File: config.mk
export PLATFORM = asap7
export DESIGN_NAME = prio_arbiter
export DESIGN_NICKNAME = d
export VERILOG_FILES = /design/src/rtl/prio_arbiter.sv
export SDC_FILE = /design/constraint.sdc
export NUM_CORES = 1
export LEC_CHECK = 0
export ABC_AREA = 1
export BUFFER_PORTS_ARGS = -buffer_cell BUFx2_ASAP7_75t_R
export CORE_MARGIN = 1.2
export CORE_UTILIZATION = 50
export CORNER = TC
export DETAILED_ROUTE_END_ITERATION = 6
export GPL_ROUTABILITY_DRIVEN = 0
export PLACE_DENSITY = 0.83
export SKIP_LAST_GASP = 1
export SLEW_MARGIN = 20
export SYNTH_ARGS = -nofsm -noshare
export SYNTH_HDL_FRONTEND = slang
export SYNTH_SLANG_ARGS = --single-unit
File: constraint.sdc
# times in ps, capacitances in fF
create_clock -name clk -period 665 [get_ports clk]
set_clock_uncertainty 20 [all_clocks]
set_input_delay 66.5 -clock clk [delete_from_list [all_inputs] [get_ports clk]]
set_output_delay 66.5 -clock clk [all_outputs]
set_load 0.5 [all_outputs]
File: src/rtl/prio_arbiter.sv
// Fixed-priority arbiter with a bounded hold time and a one-cycle gap after every release.
// Optional round-robin search order is enabled by defining PRIO_ARBITER_ROUND_ROBIN_EN.
module prio_arbiter #(
    parameter int N_REQ    = 8,
    parameter int IDX_W    = 3,
    parameter int MAX_HOLD = 16
) (
    input  logic             clk,
    input  logic             rst_n,
    input  logic [N_REQ-1:0] req,
    output logic [N_REQ-1:0] gnt,
    output logic [IDX_W-1:0] gnt_idx,
    output logic             gnt_vld,
    output logic             hold_expired
);

    typedef enum logic [1:0] {
        ST_IDLE = 2'd0,
        ST_BUSY = 2'd1,
        ST_GAP  = 2'd2
    } state_e;

    state_e           state_q, state_d;
    logic [7:0]       hold_cnt_q, hold_cnt_d;
    logic [N_REQ-1:0] gnt_q, gnt_d;
    logic [IDX_W-1:0] idx_q, idx_d;
    logic             vld_q, vld_d;
    logic             exp_q, exp_d;

    logic             win_found;
    logic [IDX_W-1:0] win_idx;

`ifdef PRIO_ARBITER_ROUND_ROBIN_EN
    logic [IDX_W-1:0] rr_ptr_q, rr_ptr_d;

    // Search rr_ptr-1 downward with wrap; later (smaller k) hits override earlier ones.
    // IDX_W-bit subtraction gives the modulo-N_REQ wrap since N_REQ == 2**IDX_W.
    always_comb begin
        logic [IDX_W-1:0] cand;
        win_found = 1'b0;
        win_idx   = '0;
        cand      = '0;
        for (int unsigned k = N_REQ; k >= 1; k--) begin
            cand = rr_ptr_q - IDX_W'(k);
            if (req[cand]) begin
                win_found = 1'b1;
                win_idx   = cand;
            end
        end
    end
`else
    always_comb begin
        win_found = 1'b0;
        win_idx   = '0;
        for (int unsigned i = 0; i < N_REQ; i++) begin
            if (req[i]) begin
                win_found = 1'b1;
                win_idx   = IDX_W'(i);
            end
        end
    end
`endif

    always_comb begin
        state_d    = state_q;
        hold_cnt_d = hold_cnt_q;
        gnt_d      = gnt_q;
        idx_d      = idx_q;
        vld_d      = vld_q;
        exp_d      = 1'b0;
`ifdef PRIO_ARBITER_ROUND_ROBIN_EN
        rr_ptr_d   = rr_ptr_q;
`endif
        case (state_q)
            ST_BUSY: begin
                if (!req[idx_q] || (hold_cnt_q == 8'(MAX_HOLD))) begin
                    // An owner dropping on the limit cycle counts as a normal release.
                    state_d    = ST_GAP;
                    hold_cnt_d = '0;
                    gnt_d      = '0;
                    idx_d      = '0;
                    vld_d      = 1'b0;
                    exp_d      = req[idx_q];
                end else begin
                    hold_cnt_d = hold_cnt_q + 8'd1;
                end
            end
            default: begin
                if (win_found) begin
                    state_d    = ST_BUSY;
                    hold_cnt_d = 8'd1;
                    gnt_d      = N_REQ'(1) << win_idx;
                    idx_d      = win_idx;
                    vld_d      = 1'b1;
`ifdef PRIO_ARBITER_ROUND_ROBIN_EN
                    rr_ptr_d   = win_idx;
`endif
                end else begin
                    state_d    = ST_IDLE;
                    hold_cnt_d = '0;
                    gnt_d      = '0;
                    idx_d      = '0;
                    vld_d      = 1'b0;
                end
            end
        endcase
    end

    always_ff @(posedge clk or negedge rst_n) begin
        if (!rst_n) begin
            state_q    <= ST_IDLE;
            hold_cnt_q <= '0;
            gnt_q      <= '0;
            idx_q      <= '0;
            vld_q      <= 1'b0;
            exp_q      <= 1'b0;
`ifdef PRIO_ARBITER_ROUND_ROBIN_EN
            rr_ptr_q   <= '0;
`endif
        end else begin
            state_q    <= state_d;
            hold_cnt_q <= hold_cnt_d;
            gnt_q      <= gnt_d;
            idx_q      <= idx_d;
            vld_q      <= vld_d;
            exp_q      <= exp_d;
`ifdef PRIO_ARBITER_ROUND_ROBIN_EN
            rr_ptr_q   <= rr_ptr_d;
`endif
        end
    end

    assign gnt          = gnt_q;
    assign gnt_idx      = idx_q;
    assign gnt_vld      = vld_q;
    assign hold_expired = exp_q;

endmodule

=== After elaboration in Yosys (flattened, before gate mapping) ===
Cells that the tools add are included.

* Register bits: 23
* Output and inout port bits: 13
* Input port bits: 10
* Logic and storage cells: 48

* Add/sub/neg operators: 1
* Shift operators: 1
* Reduce and logical (&&, ||, !) cells: 2
* Mux-type cells: 34
* Eq/ne operators: 3
* Order comparisons: 1

{| class="wikitable"
|+ Operator list
! kind !! number
|-
| two-way mux 8 bit || 5
|-
| two-way mux 3 bit || 9
|-
| two-way mux 1 bit || 17
|-
| adder 8 x 1 -> 8 bit (second input constant) || 1
|-
| == test 8 x 5 -> 1 bit (second input constant) || 1
|-
| left shift 1 x 3 -> 8 bit (first input constant) || 1
|-
| less-than comparator 3 x 4 -> 1 bit (second input constant) || 1
|-
| two-way mux 2 bit || 2
|-
| binary-select mux 1 bit (select 3 bit) || 1
|-
| == test 2 x 1 -> 1 bit (second input constant) || 1
|-
| inequality test 2 bit (second input constant) || 1
|-
| zero test 1 bit || 1
|-
| logical OR 1 bit || 1
|}

=== Longest topological paths before layout ===
Gate-level depths: netlist (run 1).

* Depth after elaboration: 10
* Gate-level depth with buffers: 9
* Gate-level depth less buffers: 7

=== Worst setup path before layout (run 1) ===
OpenSTA, ideal clock, no wires.

* Path kind: reg-to-reg
* Start: reg idx_q[0] (netlist: gnt_idx[0])
* End: reg gnt_q[0] (netlist: gnt[0])
* Library setup time: 26.9 ps
* Path buffers: 2
* Path slack: 408.8 ps
* Data arrival time: 209.2 ps
* Clock period less this slack: 256.2 ps
* Required time: 618.1 ps
* Cell stages (with the launch flop): 10
* Cells stage by stage: DFFASRHQNx1 BUFx12f INVx11 NOR2x2 OAI21x1 NOR2x1 NOR2x2 NAND2x2 BUFx12f OAI21x1

* Word-level cells in the longest chain between the ends: 5

{| class="wikitable"
|+ Ends and longest elaborated chain
! item !! RTL line !! source
|-
| start, declared || 26 || <nowiki>logic [IDX_W-1:0] idx_q, idx_d;</nowiki>
|-
| start signal, assigned || 124 || <nowiki>idx_q <= idx_d;</nowiki>
|-
| binary-select mux 1 bit (select 3 bit) || 76 || <nowiki>if (!req[idx_q] || (hold_cnt_q == 8'(MAX_HOLD))) begin</nowiki>
|-
| two-way mux 1 bit (not written as such) || 76 ||
|-
| zero test 1 bit || 76 ||
|-
| logical OR 1 bit || 76 ||
|-
| inequality test 2 bit (no source line) || -- ||
|-
| end signal, assigned || 123 || <nowiki>gnt_q <= gnt_d;</nowiki>
|-
| end, declared || 25 || <nowiki>logic [N_REQ-1:0] gnt_q, gnt_d;</nowiki>
|}

Every way passes these cells. The select of a mux whose other input is x is not followed.
A chain may end at the register's enable or synchronous reset.

=== Worst setup path after layout (run 1) ===
* Start: reg idx_q[0] (netlist: gnt_idx[0])
* End: reg state_q[1]

* Word-level cells in the longest chain between the ends: 5

{| class="wikitable"
|+ Ends and longest elaborated chain
! item !! RTL line !! source
|-
| binary-select mux 1 bit (select 3 bit) || 76 ||
|-
| two-way mux 1 bit (not written as such) || 76 ||
|-
| zero test 1 bit || 76 ||
|-
| logical OR 1 bit || 76 ||
|-
| inequality test 2 bit (no source line) || -- ||
|-
| end signal, assigned || 121 || <nowiki>state_q <= state_d;</nowiki>
|-
| end, declared || 23 || <nowiki>state_e state_q, state_d;</nowiki>
|}

Every way passes these cells. The select of a mux whose other input is x is not followed.

==> results by group, run 1 <==
Detailed routing
  • M3 WL post-DR: 166 µm
  • Vias/cell: 5.336
  • Number of DRC markers in iteration 0: 18
  • Vias: 1206
  • DRC: 0
  • Drt total wl: 314 µm
  • Routed Antenna Nets: 0
  • DR WL M4: 23 µm
  • DR WL/cell: 1.389 µm
  • M2 Routed Length: 104 µm
  • First-pass iteration count of the detailed router: 2

Worst hold path
  • Min-Delay Path Class: input pin to async pin

Floorplanning
  • Die area: 77.16 µm²
  • Die Height: 8.784 µm
  • Die W: 8.784 µm
  • Initial core utilization: 51.95%
  • Row count: 23
  • Core Footprint: 39.23 µm²
  • I/O pin count: 23

Clock tree
  • Cts repair resizes: 0
  • Reg clk slew, reported paths: 35 ps
  • CTS tree: built
  • Root Buffer: BUFx2
  • CTS Hold Buffers Added: 0
  • CTS sink cnt: 22
  • Worst skew pair latency: 47 ps
  • Cts bufs inserted: 3
  • Max H-tree Level: 1
  • Setup bufs post-CTS: 0
  • Max Buffers Root-to-Sink: 2

Logic synthesis
  • Yosys reg bits: 22
  • Largest family of logic cells by synthesized area: simple AND/OR/NAND/NOR gates
  • Synthesis Warnings: 1
  • Netlist cell types: 24
  • Post-synthesis sequential area ratio: 40.92%
  • Compound-cell area share of the yosys netlist: 14.74%
  • Post-Syn Area: 20.38 µm²
  • Area share of and/or/nand/nor cells after synthesis: 27.18%
  • Synthesized area per cell: 0.1466 µm²
  • Adder-Cell Fraction of Synth Area: 0%
  • Xor/xnor cell area share of the yosys netlist: 4.721%
  • Syn Inst Count: 139

STA
  • RSZ-0062 raised after global routing: no
  • Max frequency: 2.831 GHz
  • Final period utilization: 53.11%
  • Fin. Hold Viols: 0
  • Slew @ Worst Pin: 146.0 ps
  • Setup TNS: 0 ps
  • Final setup viols: 0
  • Min Tclk post-route: 353.2 ps
  • Final-report max-slew violation count: 0
  • Setup ws final: 311.8 ps
  • Slew Limit Headroom: 54.39%

Cells and area
  • Area grow syn2layout: 15.02%
  • Commonest non-fill, non-tap cell in the layout: INVx1
  • ANT cells: 0
  • Layout filler cell count: 212
  • Share of layout cells above drive strength 1: 27.78%
  • Highest-count cells in the layout ignoring fill and taps: INVx1, BUFx2, DFFASRHQNx1, TIEHIx1, OAI21x1
  • NumNets Final: 192

Status
  • Outcome: finished, final reports clean

Placement
  • HPWL Detailed: 270.3 µm
  • Dpl ws: 316.5 ps
  • I/O Buffers: 22

Power
  • Power density over the cells: 6494 nW/µm²
  • Total power: 0.0001522 W
  • Pleak: 14.52 nW
  • Peak supply drop: 2570 µV

Worst setup path
  • CP dominant cell by count: OAI21x1
  • Max incr delay on CP: 117 ps
  • Critical Path AT: 363 ps
  • Crit path max-delay family: simple AND/OR/NAND/NOR gates
  • Critical Path Sink Type: flip-flop
  • Startpoint types: flip-flop
  • CP required: 675 ps
  • Worst-path cell chain: OAI21x1 > NOR2x1 > OAI21x1 > NOR2x2 > NAND2x2 > AND2x2
  • R2R Setup Slk: 312 ps
  • Worst Setup Path Type: flip-flop to flip-flop
  • CP max FO: 21
  • CP max stage cell: DFFASRHQNx1
  • WP buf/inv: 0

GRT
  • Global-route wire length before repair: 548 µm
  • Largest net degree at the start of global routing: 23
  • All-Layer GR Usage: 5.530%
  • Vias in the first global route: 1201
  • Total congestion overflow: 0

Job
  • Max-cap violations: 0
-- power by group --
part | switching, W | internal, W | leakage, nW
logic | 0.0000529 | 0.0000293 | 10.9
clock network | 0.0000110 | 0.00000474 | 0.205
registers | 0.0000133 | 0.0000410 | 3.41
-- area by class of cell --
| type | instances | area, µm² | area share, % |
|---|---|---|---|
| Tap cell | 46 | 1.341 | 5.721 |
| Tie cell | 22 | 0.9623 | 4.104 |
| Sequential cell | 22 | 8.340 | 35.57 |
| Clock buffer | 3 | 0.2187 | 0.9328 |
| Multi-Input combinational cell | 82 | 9.506 | 40.55 |
| Timing Repair Buffer | 22 | 1.604 | 6.841 |
| Inverter | 29 | 1.473 | 6.281 |
-- cells in the mapped netlist (all sizes together) --
| library cell | count | share of area [%] |
|---|---|---|
| INV | 29 | 7.2 |
| NOR2 | 23 | 13 |
| DFFASRHQN | 22 | 41 |
| OAI21 | 19 | 11 |
| NAND2 | 15 | 7.3 |
| BUF | 5 | 5.0 |
| XOR2 | 5 | 3.9 |
| NAND3 | 4 | 3.1 |
| AND3 | 3 | 1.3 |
| AO21 | 3 | 1.3 |
| AOI21 | 3 | 1.7 |
| AND2 | 2 | 0.86 |
| AND4 | 2 | 1.1 |
| AOI211 | 1 | 0.86 |
| NOR3 | 1 | 0.79 |
| TIEHI | 1 | 0.21 |
| XNOR2 | 1 | 0.79 |
-- sequential cells by signal (all words and copies together) (netlist names) --
register	cells
hold_expired	1
hold_cnt_q	8
gnt	8
gnt_idx	3
state_q	2
-- cells by family (layout without fill, tap and decap cells) --
kind of cell	count (synthesis)	after routing
and+or+nand+nor	50	50
DFF	22	22
other	1	22
buffers and inverters	34	54
AOI/OAI and AO/OA	26	26
xor gates and xnor gates	6	6
-- per-stage QoR --
stage                     cell area, µm²  hold WS, ps  util, %  instances
after detailed placement           23.23        37.50    59.20        223
after global placement             23.23        36.73    59.20        223
after global routing               23.44        4.484    59.75        226
after floorplan                    21.30        25.34        -        160
after CTS                          23.44        5.632    59.75        226
final                              23.44        6.626    59.75        226
-- path summary, 6_finish.rpt --
| check | from | to | cells past startpoint |
|---|---|---|---|
| max | gnt_idx[0]$_DFFE_PN0P_ | state_q[1]$_DFFE_PN0P_ | 6 |
| min | rst_n | gnt[5]$_DFFE_PN0P_ | 1 |
| max reg2reg | gnt_idx[0]$_DFFE_PN0P_ | state_q[1]$_DFFE_PN0P_ | 6 |
| min reg2reg | gnt[4]$_DFFE_PN0P_ | gnt[4]$_DFFE_PN0P_ | 1 |
| max in group asynchronous | rst_n | hold_cnt_q[5]$_DFF_PN0_ | 1 |
| min in group clk | req[7] | gnt[2]$_DFFE_PN0P_ | 4 |
-- per-layer routing --
metal / GRT usage (%) / part of all wire [%] / vias up
M1: - / - / 481
M2: 11.72 / 33 / 649
M3: 11.46 / 53 / 55
M4: 1.386 / 7.3 / 21
M5: 2.335 / 6.1 / 0
M6: 0 / 0 / 0
M7: 0 / 0 / -
Note: power is estimated with default switching activity, not from simulation.
==> run 2, diff against run 1 <==
Settings changed: ABC_AREA 1 to 0, PLACE_DENSITY 0.83 to 0.86.
Clock period 665 ps to 302 ps, I/O delays scaled along.
==> run 2 against run 1 <==
Against the previous run:
- sequential share of layout area grew 2.6 points
- critical endpoint is now hold_cnt_q[7]$_DFF_PN0_
- power grew 110%
- design area shrank 6.8%
==> results by group, run 2 <==
Power
  • Register share of total power: 35.1%
  • Int Power: 0.0001850 W
  • Combinational power share: 52.3%
  • Clock power frac: 12.5%
  • Power density over the cells: 14400 nW/µm²
  • Switching share of power: 41.19%
  • Pleak: 14.93 nW
  • Sw power: 0.0001296 W
  • Peak supply drop: 8987 µV

Detailed routing
  • Vias/cell: 5.818
  • Vias: 1216
  • Drt total wl: 316 µm
  • DRC: 0
  • First-pass iteration count of the detailed router: 3
  • Routed Antenna Nets: 0
  • M2 Routed Length: 101 µm
  • M3 WL post-DR: 166 µm
  • DR WL M4: 38 µm
  • Number of DRC markers in iteration 0: 28
  • DR WL/cell: 1.512 µm

Cells and area
  • Highest-count cells in the layout ignoring fill and taps: BUFx2, DFFASRHQNx1, TIEHIx1
  • Finished Layout Cells: 209
  • NumNets Final: 178
  • ANT cells: 0
  • Share of layout cells above drive strength 1: 44.31%
  • Area grow syn2layout: 28.26%
  • Commonest non-fill, non-tap cell in the layout: BUFx2
  • Layout filler cell count: 165

Placement
  • I/O Buffers: 22
  • HPWL Detailed: 244.8 µm
  • Placed insts: 199
  • Dpl ws: -1.424 ps

Worst setup path
  • Startpoint types: flip-flop
  • Crit path to: hold_cnt_q[7]$_DFF_PN0_
  • Worst r2r src: hold_cnt_q[2]$_DFF_PN0_
  • FF-to-FF End: hold_cnt_q[7]$_DFF_PN0_
  • R2r worst-path depth: 5
  • Crit path from: hold_cnt_q[2]$_DFF_PN0_
  • Critical Path AT: 299 ps
  • R2R Setup Slk: 16 ps
  • Worst Setup Path Type: flip-flop to flip-flop
  • CP max FO: 4
  • Critical Path Sink Type: flip-flop
  • CP required: 316 ps

Logic synthesis
  • Dominant cells by area after synthesis: DFFASRHQNx1, AO21x1, AO32x2, AND3x4, NAND2x1
  • Ys async rst share: 100.0%
  • Post-synth top cells: DFFASRHQNx1, INVx1, AO21x1
  • Post-synth top area share: 48.97%
  • Most used flip-flop cell after synthesis: DFFASRHQNx1
  • Post-synthesis sequential area ratio: 48.97%
  • Syn Inst Count: 110
  • Post-Syn Area: 17.03 µm²
  • Synthesis Warnings: 1
  • Yosys reg bits: 22
  • Top-count cell post-synth: DFFASRHQNx1
  • Netlist cell types: 28
  • Area leader, netlist: DFFASRHQNx1
  • Synthesized area per cell: 0.1548 µm²

Floorplanning
  • I/O pin count: 23
  • Die Height: 8.235 µm
  • Die W: 8.235 µm
  • Row count: 21
  • Initial core utilization: 51.98%
  • Die area: 67.82 µm²
  • Core Footprint: 32.76 µm²

Clock tree
  • Max H-tree Level: 1
  • Cts bufs inserted: 3
  • CTS tree: built
  • CTS sink cnt: 22
  • Worst skew pair latency: 50 ps
  • Max Buffers Root-to-Sink: 2
  • Setup bufs post-CTS: 0
  • Reg clk slew, reported paths: 41 ps
  • Root Buffer: BUFx2

STA
  • Slew @ Worst Pin: 94.06 ps
  • Setup TNS: 0 ps
  • Min Tclk post-route: 285.5 ps
  • Final period utilization: 94.55%
  • Final setup viols: 0
  • Fin. Hold Viols: 0
  • Final-report max-slew violation count: 0
  • Max frequency: 3.502 GHz
  • RSZ-0062 raised after global routing: no
  • Setup ws final: 16.45 ps
  • Slew Limit Headroom: 70.61%

GRT
  • All-Layer GR Usage: 6.172%
  • Total congestion overflow: 0
  • Global-route wire length before repair: 532 µm
  • Largest net degree at the start of global routing: 23
  • Vias in the first global route: 1188

Worst hold path
  • Min-Delay Path Class: input pin to flip-flop

Job
  • Max-cap violations: 0

Status
  • Outcome: finished, final reports clean
-- run 2: cell types whose count changed after synthesis, moves of 4 or more --
| cell | before | now |
|---|---|---|
| NOR2x2 | 10 | 0 |
| NAND3x1 | 4 | 0 |
| INVx1 | 26 | 13 |
| AO32x2 | 0 | 6 |
| OAI21x1 | 19 | 2 |
| NAND2x1 | 12 | 7 |
| NOR2x1 | 13 | 7 |
| AO21x1 | 3 | 11 |
-- run 2: per-layer routing --
metal / share of wire [%] / up-vias / track usage (%)
M7: 0 / - / 0
M6: 0 / 0 / 0
M5: 2.8 / 0 / 1.898
M4: 12 / 13 / 2.742
M3: 53 / 82 / 13.55
M2: 32 / 653 / 11.86
M1: - / 468 / -
-- run 2: layout make-up --
cell class	instances	area [µm²]	share of cell area, %
well taps	42	1.225	5.607
multi-input cells	68	7.625	34.91
inverters	17	0.8311	3.805
flip-flops and latches	22	8.340	38.18
clock inverters	1	0.07290	0.3338
tie cells	22	0.9623	4.406
clock buffers	3	0.2187	1.001
repair buffers	34	2.566	11.75
-- run 2: power groups by stage --
stage / Clock, W / Sequential (W) / Combinational [W]
3_5_place_dp: 0 / 0.000113 / 0.000159
2_1_floorplan: 0 / 0.000114 / 0.000127
6_report: 0.0000395 / 0.000110 / 0.000165
3_3_place_gp: 0 / 0.000112 / 0.000158
4_1_cts: 0.0000396 / 0.000111 / 0.000165
5_1_grt: 0.0000420 / 0.000112 / 0.000174
-- run 2: cells by family (layout without fill, tap and decap cells) --
kind of cell	count (synthesis)	in the layout	synth area share [%]
AND/OR/NAND/NOR	37	37	22.52
AO/OA/AOI/OAI	28	28	18.84
flip-flops	22	22	48.97
buffers and inverters	19	55	6.592
XOR/XNOR	3	3	2.825
other	1	22	0.2568
-- run 2: worst max-delay path: stages, from the launching register on --
cell and delay, ps:
DFFASRHQNx1 81, OR4x1 47, OR3x1 40, OR2x2 30
XOR2x2 34, AND2x4 18
-- run 2: worst min path at each step --
stage           start                      end  slack (ps)  cells after the start
2_1_floorplan   rst_n       gnt[0]$_DFFE_PN0P_         -11                      0
3_3_place_gp    rst_n  hold_cnt_q[4]$_DFF_PN0_          28                      1
3_5_place_dp    rst_n  hold_cnt_q[4]$_DFF_PN0_          29                      1
4_1_cts        req[7]       gnt[7]$_DFFE_PN0P_         0.3                      3
5_1_grt        req[6]       gnt[5]$_DFFE_PN0P_           2                      3
6_report       req[6]       gnt[5]$_DFFE_PN0P_           3                      3
-- run 2: through the flow --
| stage | hold WS (ps) | cell area, µm² | util, % | total power (W) |
|---|---|---|---|---|
| 6_report | 2.962 | 21.84 | 66.67 | 0.0003146 |
| 5_1_grt | 2.140 | 21.84 | 66.67 | 0.0003283 |
| 4_1_cts | 0.2947 | 21.77 | 66.44 | 0.0003153 |
| 3_5_place_dp | 28.81 | 21.01 | 64.13 | 0.0002726 |
| 3_3_place_gp | 28.35 | 21.01 | 64.13 | 0.0002699 |
| 2_1_floorplan | -10.96 | 17.95 | - | 0.0002414 |
-- run 2: timing repair --
action | 4_1_cts | 5_1_grt
endpoints found under the hold margin | 24 | 1
resized for setup | 1 | 0
hold buffers | 5 | 1
endpoints found under the setup margin | 6 | 0
==> run 3, diff against run 2 <==
Settings changed: CELL_PAD_IN_SITES_DETAIL_PLACEMENT set to 2, CELL_PAD_IN_SITES_GLOBAL_PLACEMENT set to 2, CORE_UTILIZATION 50 to 34.
==> run 3 against run 2 <==
Against the previous run:
- sequential power barely moved
- power rose by 3.4%
- worst hold slack improved by 5.2 ps
- first-iteration DRC count decreased by 25%
- fmax shrank 2.2%
- sequential share of layout area down 0.43 points
- critical path type unchanged
==> results by group, run 3 (synthesis gave the netlist of run 2 again) <==
Status
  • Outcome: finished, final reports clean

STA
  • Setup ws final: 9.975 ps
  • Min Tclk post-route: 292.0 ps
  • Slew Limit Headroom: 68.77%
  • Final period utilization: 96.70%
  • Fin Hold WS: 8.156 ps
  • Final setup viols: 0
  • Fin. Hold Viols: 0
  • Slew @ Worst Pin: 99.94 ps
  • Final-report max-slew violation count: 0
  • RSZ-0062 raised after global routing: no
  • Max frequency: 3.424 GHz

Placement
  • Placed insts: 206
  • Dpl ws: -5.723 ps
  • HPWL Detailed: 312.6 µm
  • I/O Buffers: 22

Floorplanning
  • Row count: 25
  • Initial core utilization: 35.94%
  • Die Height: 9.477 µm
  • Die W: 9.477 µm
  • Core Footprint: 47.39 µm²
  • Die area: 89.81 µm²
  • I/O pin count: 23

Clock tree
  • CTS sink cnt: 22
  • CTS tree: built
  • Reg clk slew, reported paths: 39 ps
  • Cts bufs inserted: 3
  • Max H-tree Level: 1
  • Max Buffers Root-to-Sink: 2
  • Setup bufs post-CTS: 0
  • Root Buffer: BUFx2
  • Worst skew pair latency: 49 ps

Worst setup path
  • Crit path from: gnt_idx[0]$_DFFE_PN0P_
  • Worst-path cell chain: INVx2 > AO21x1 > OA222x2 > AND3x4 > AO32x2
  • CP required: 314 ps
  • Worst r2r src: gnt_idx[0]$_DFFE_PN0P_
  • FF-to-FF End: gnt[5]$_DFFE_PN0P_
  • Worst Setup Path Type: flip-flop to flip-flop
  • R2r worst-path depth: 5
  • Critical Path Sink Type: flip-flop
  • Critical Path AT: 304 ps
  • R2R Setup Slk: 10 ps
  • CP max FO: 20
  • Crit path to: gnt[5]$_DFFE_PN0P_
  • CP max stage cell: DFFASRHQNx1
  • Startpoint types: flip-flop
  • Max incr delay on CP: 86 ps

Detailed routing
  • DR WL/cell: 1.870 µm
  • M3 WL post-DR: 226 µm
  • Highest metal used: M5
  • Drt total wl: 404 µm
  • DRC: 0
  • Vias/cell: 5.866
  • Vias: 1267
  • First-pass iteration count of the detailed router: 2
  • Routed Antenna Nets: 0
  • M2 Routed Length: 138 µm
  • Number of DRC markers in iteration 0: 21
  • DR WL M4: 23 µm

GRT
  • Global-route wire length before repair: 642 µm
  • Total congestion overflow: 0
  • All-Layer GR Usage: 5.710%
  • Largest net degree at the start of global routing: 23
  • Vias in the first global route: 1310

Power
  • Pleak: 14.99 nW
  • Peak supply drop: 3417 µV
  • Power density over the cells: 14720 nW/µm²
  • Total power: 0.0003252 W

Cells and area
  • Finished Layout Cells: 216
  • Share of layout cells above drive strength 1: 43.98%
  • Commonest non-fill, non-tap cell in the layout: BUFx2
  • Highest-count cells in the layout ignoring fill and taps: BUFx2, DFFASRHQNx1, TIEHIx1
  • NumNets Final: 177
  • Area grow syn2layout: 29.71%
  • Layout filler cell count: 318
  • ANT cells: 0

Job
  • Max-cap violations: 0

Worst hold path
  • Hold wc startpoint: req[6]
  • Min-Delay Path Class: input pin to flip-flop
==> run 3: cell types whose count changed in the layout (fill, tap and decap cells not counted) <==
cell / previous run / this run
INVx3: 1 / 0
BUFx8: 0 / 1
BUFx3: 6 / 5
==> run 3: per-layer routing <==
layer	vias to the layer above	GRT usage [%]
M4	22	1.609
M2	716	10.80
M5	0	1.769
M1	466	-
M3	63	13.20
M7	-	0
M6	0	0
==> run 3: through the flow <==
step	area [µm²]	setup TNS [ps]	util, %
final	22.09	0	46.62
after global routing	22.09	0	46.62
after CTS	21.94	0	46.31
after detailed placement	21.16	-27.65	44.65
after global placement	21.16	0	44.65
after floorplan	17.95	0	-
==> run 3: worst min-delay path by stage <==
stage,slack [ps],endpoint,cells after the start
6_report,8,gnt[5]$_DFFE_PN0P_,3
5_1_grt,5,gnt[5]$_DFFE_PN0P_,3
4_1_cts,0.1,hold_cnt_q[6]$_DFF_PN0_,3
3_5_place_dp,29,hold_cnt_q[4]$_DFF_PN0_,1
3_3_place_gp,28,hold_cnt_q[4]$_DFF_PN0_,1
2_1_floorplan,-11,gnt[0]$_DFFE_PN0P_,0
==> run 3: area by class of cell <==
class	count	area, µm²	share of cell area [%]
clock buffer	4	0.3937	1.782
multi-input combinational	68	7.625	34.52
tie	22	0.9623	4.356
tap	50	1.458	6.601
sequential	22	8.340	37.76
timing repair buffer	33	2.479	11.22
inverter	17	0.8311	3.762
==> run 3: worst max-delay path, delay by kind of cell, from the launching register on <==
kind,cells,cell delay (ps)
compound gates,3,97
buf+inv,1,24
flops,1,86
simple gates,1,42
==> run 3: what timing repair did <==
item	CTS	global route
hold buffers	4	2
endpoints found under the setup margin	10	0
resized for setup	1	0
hold endpoints to repair	24	5
==> run 3: power by group <==
part | leakage, nW | internal (W) | total, W | switching, W
sequential | 3.42 | 0.0000914 | 0.000112 | 0.0000202
clock | 0.443 | 0.0000214 | 0.0000482 | 0.0000268
combinational | 11.1 | 0.0000796 | 0.000165 | 0.0000858
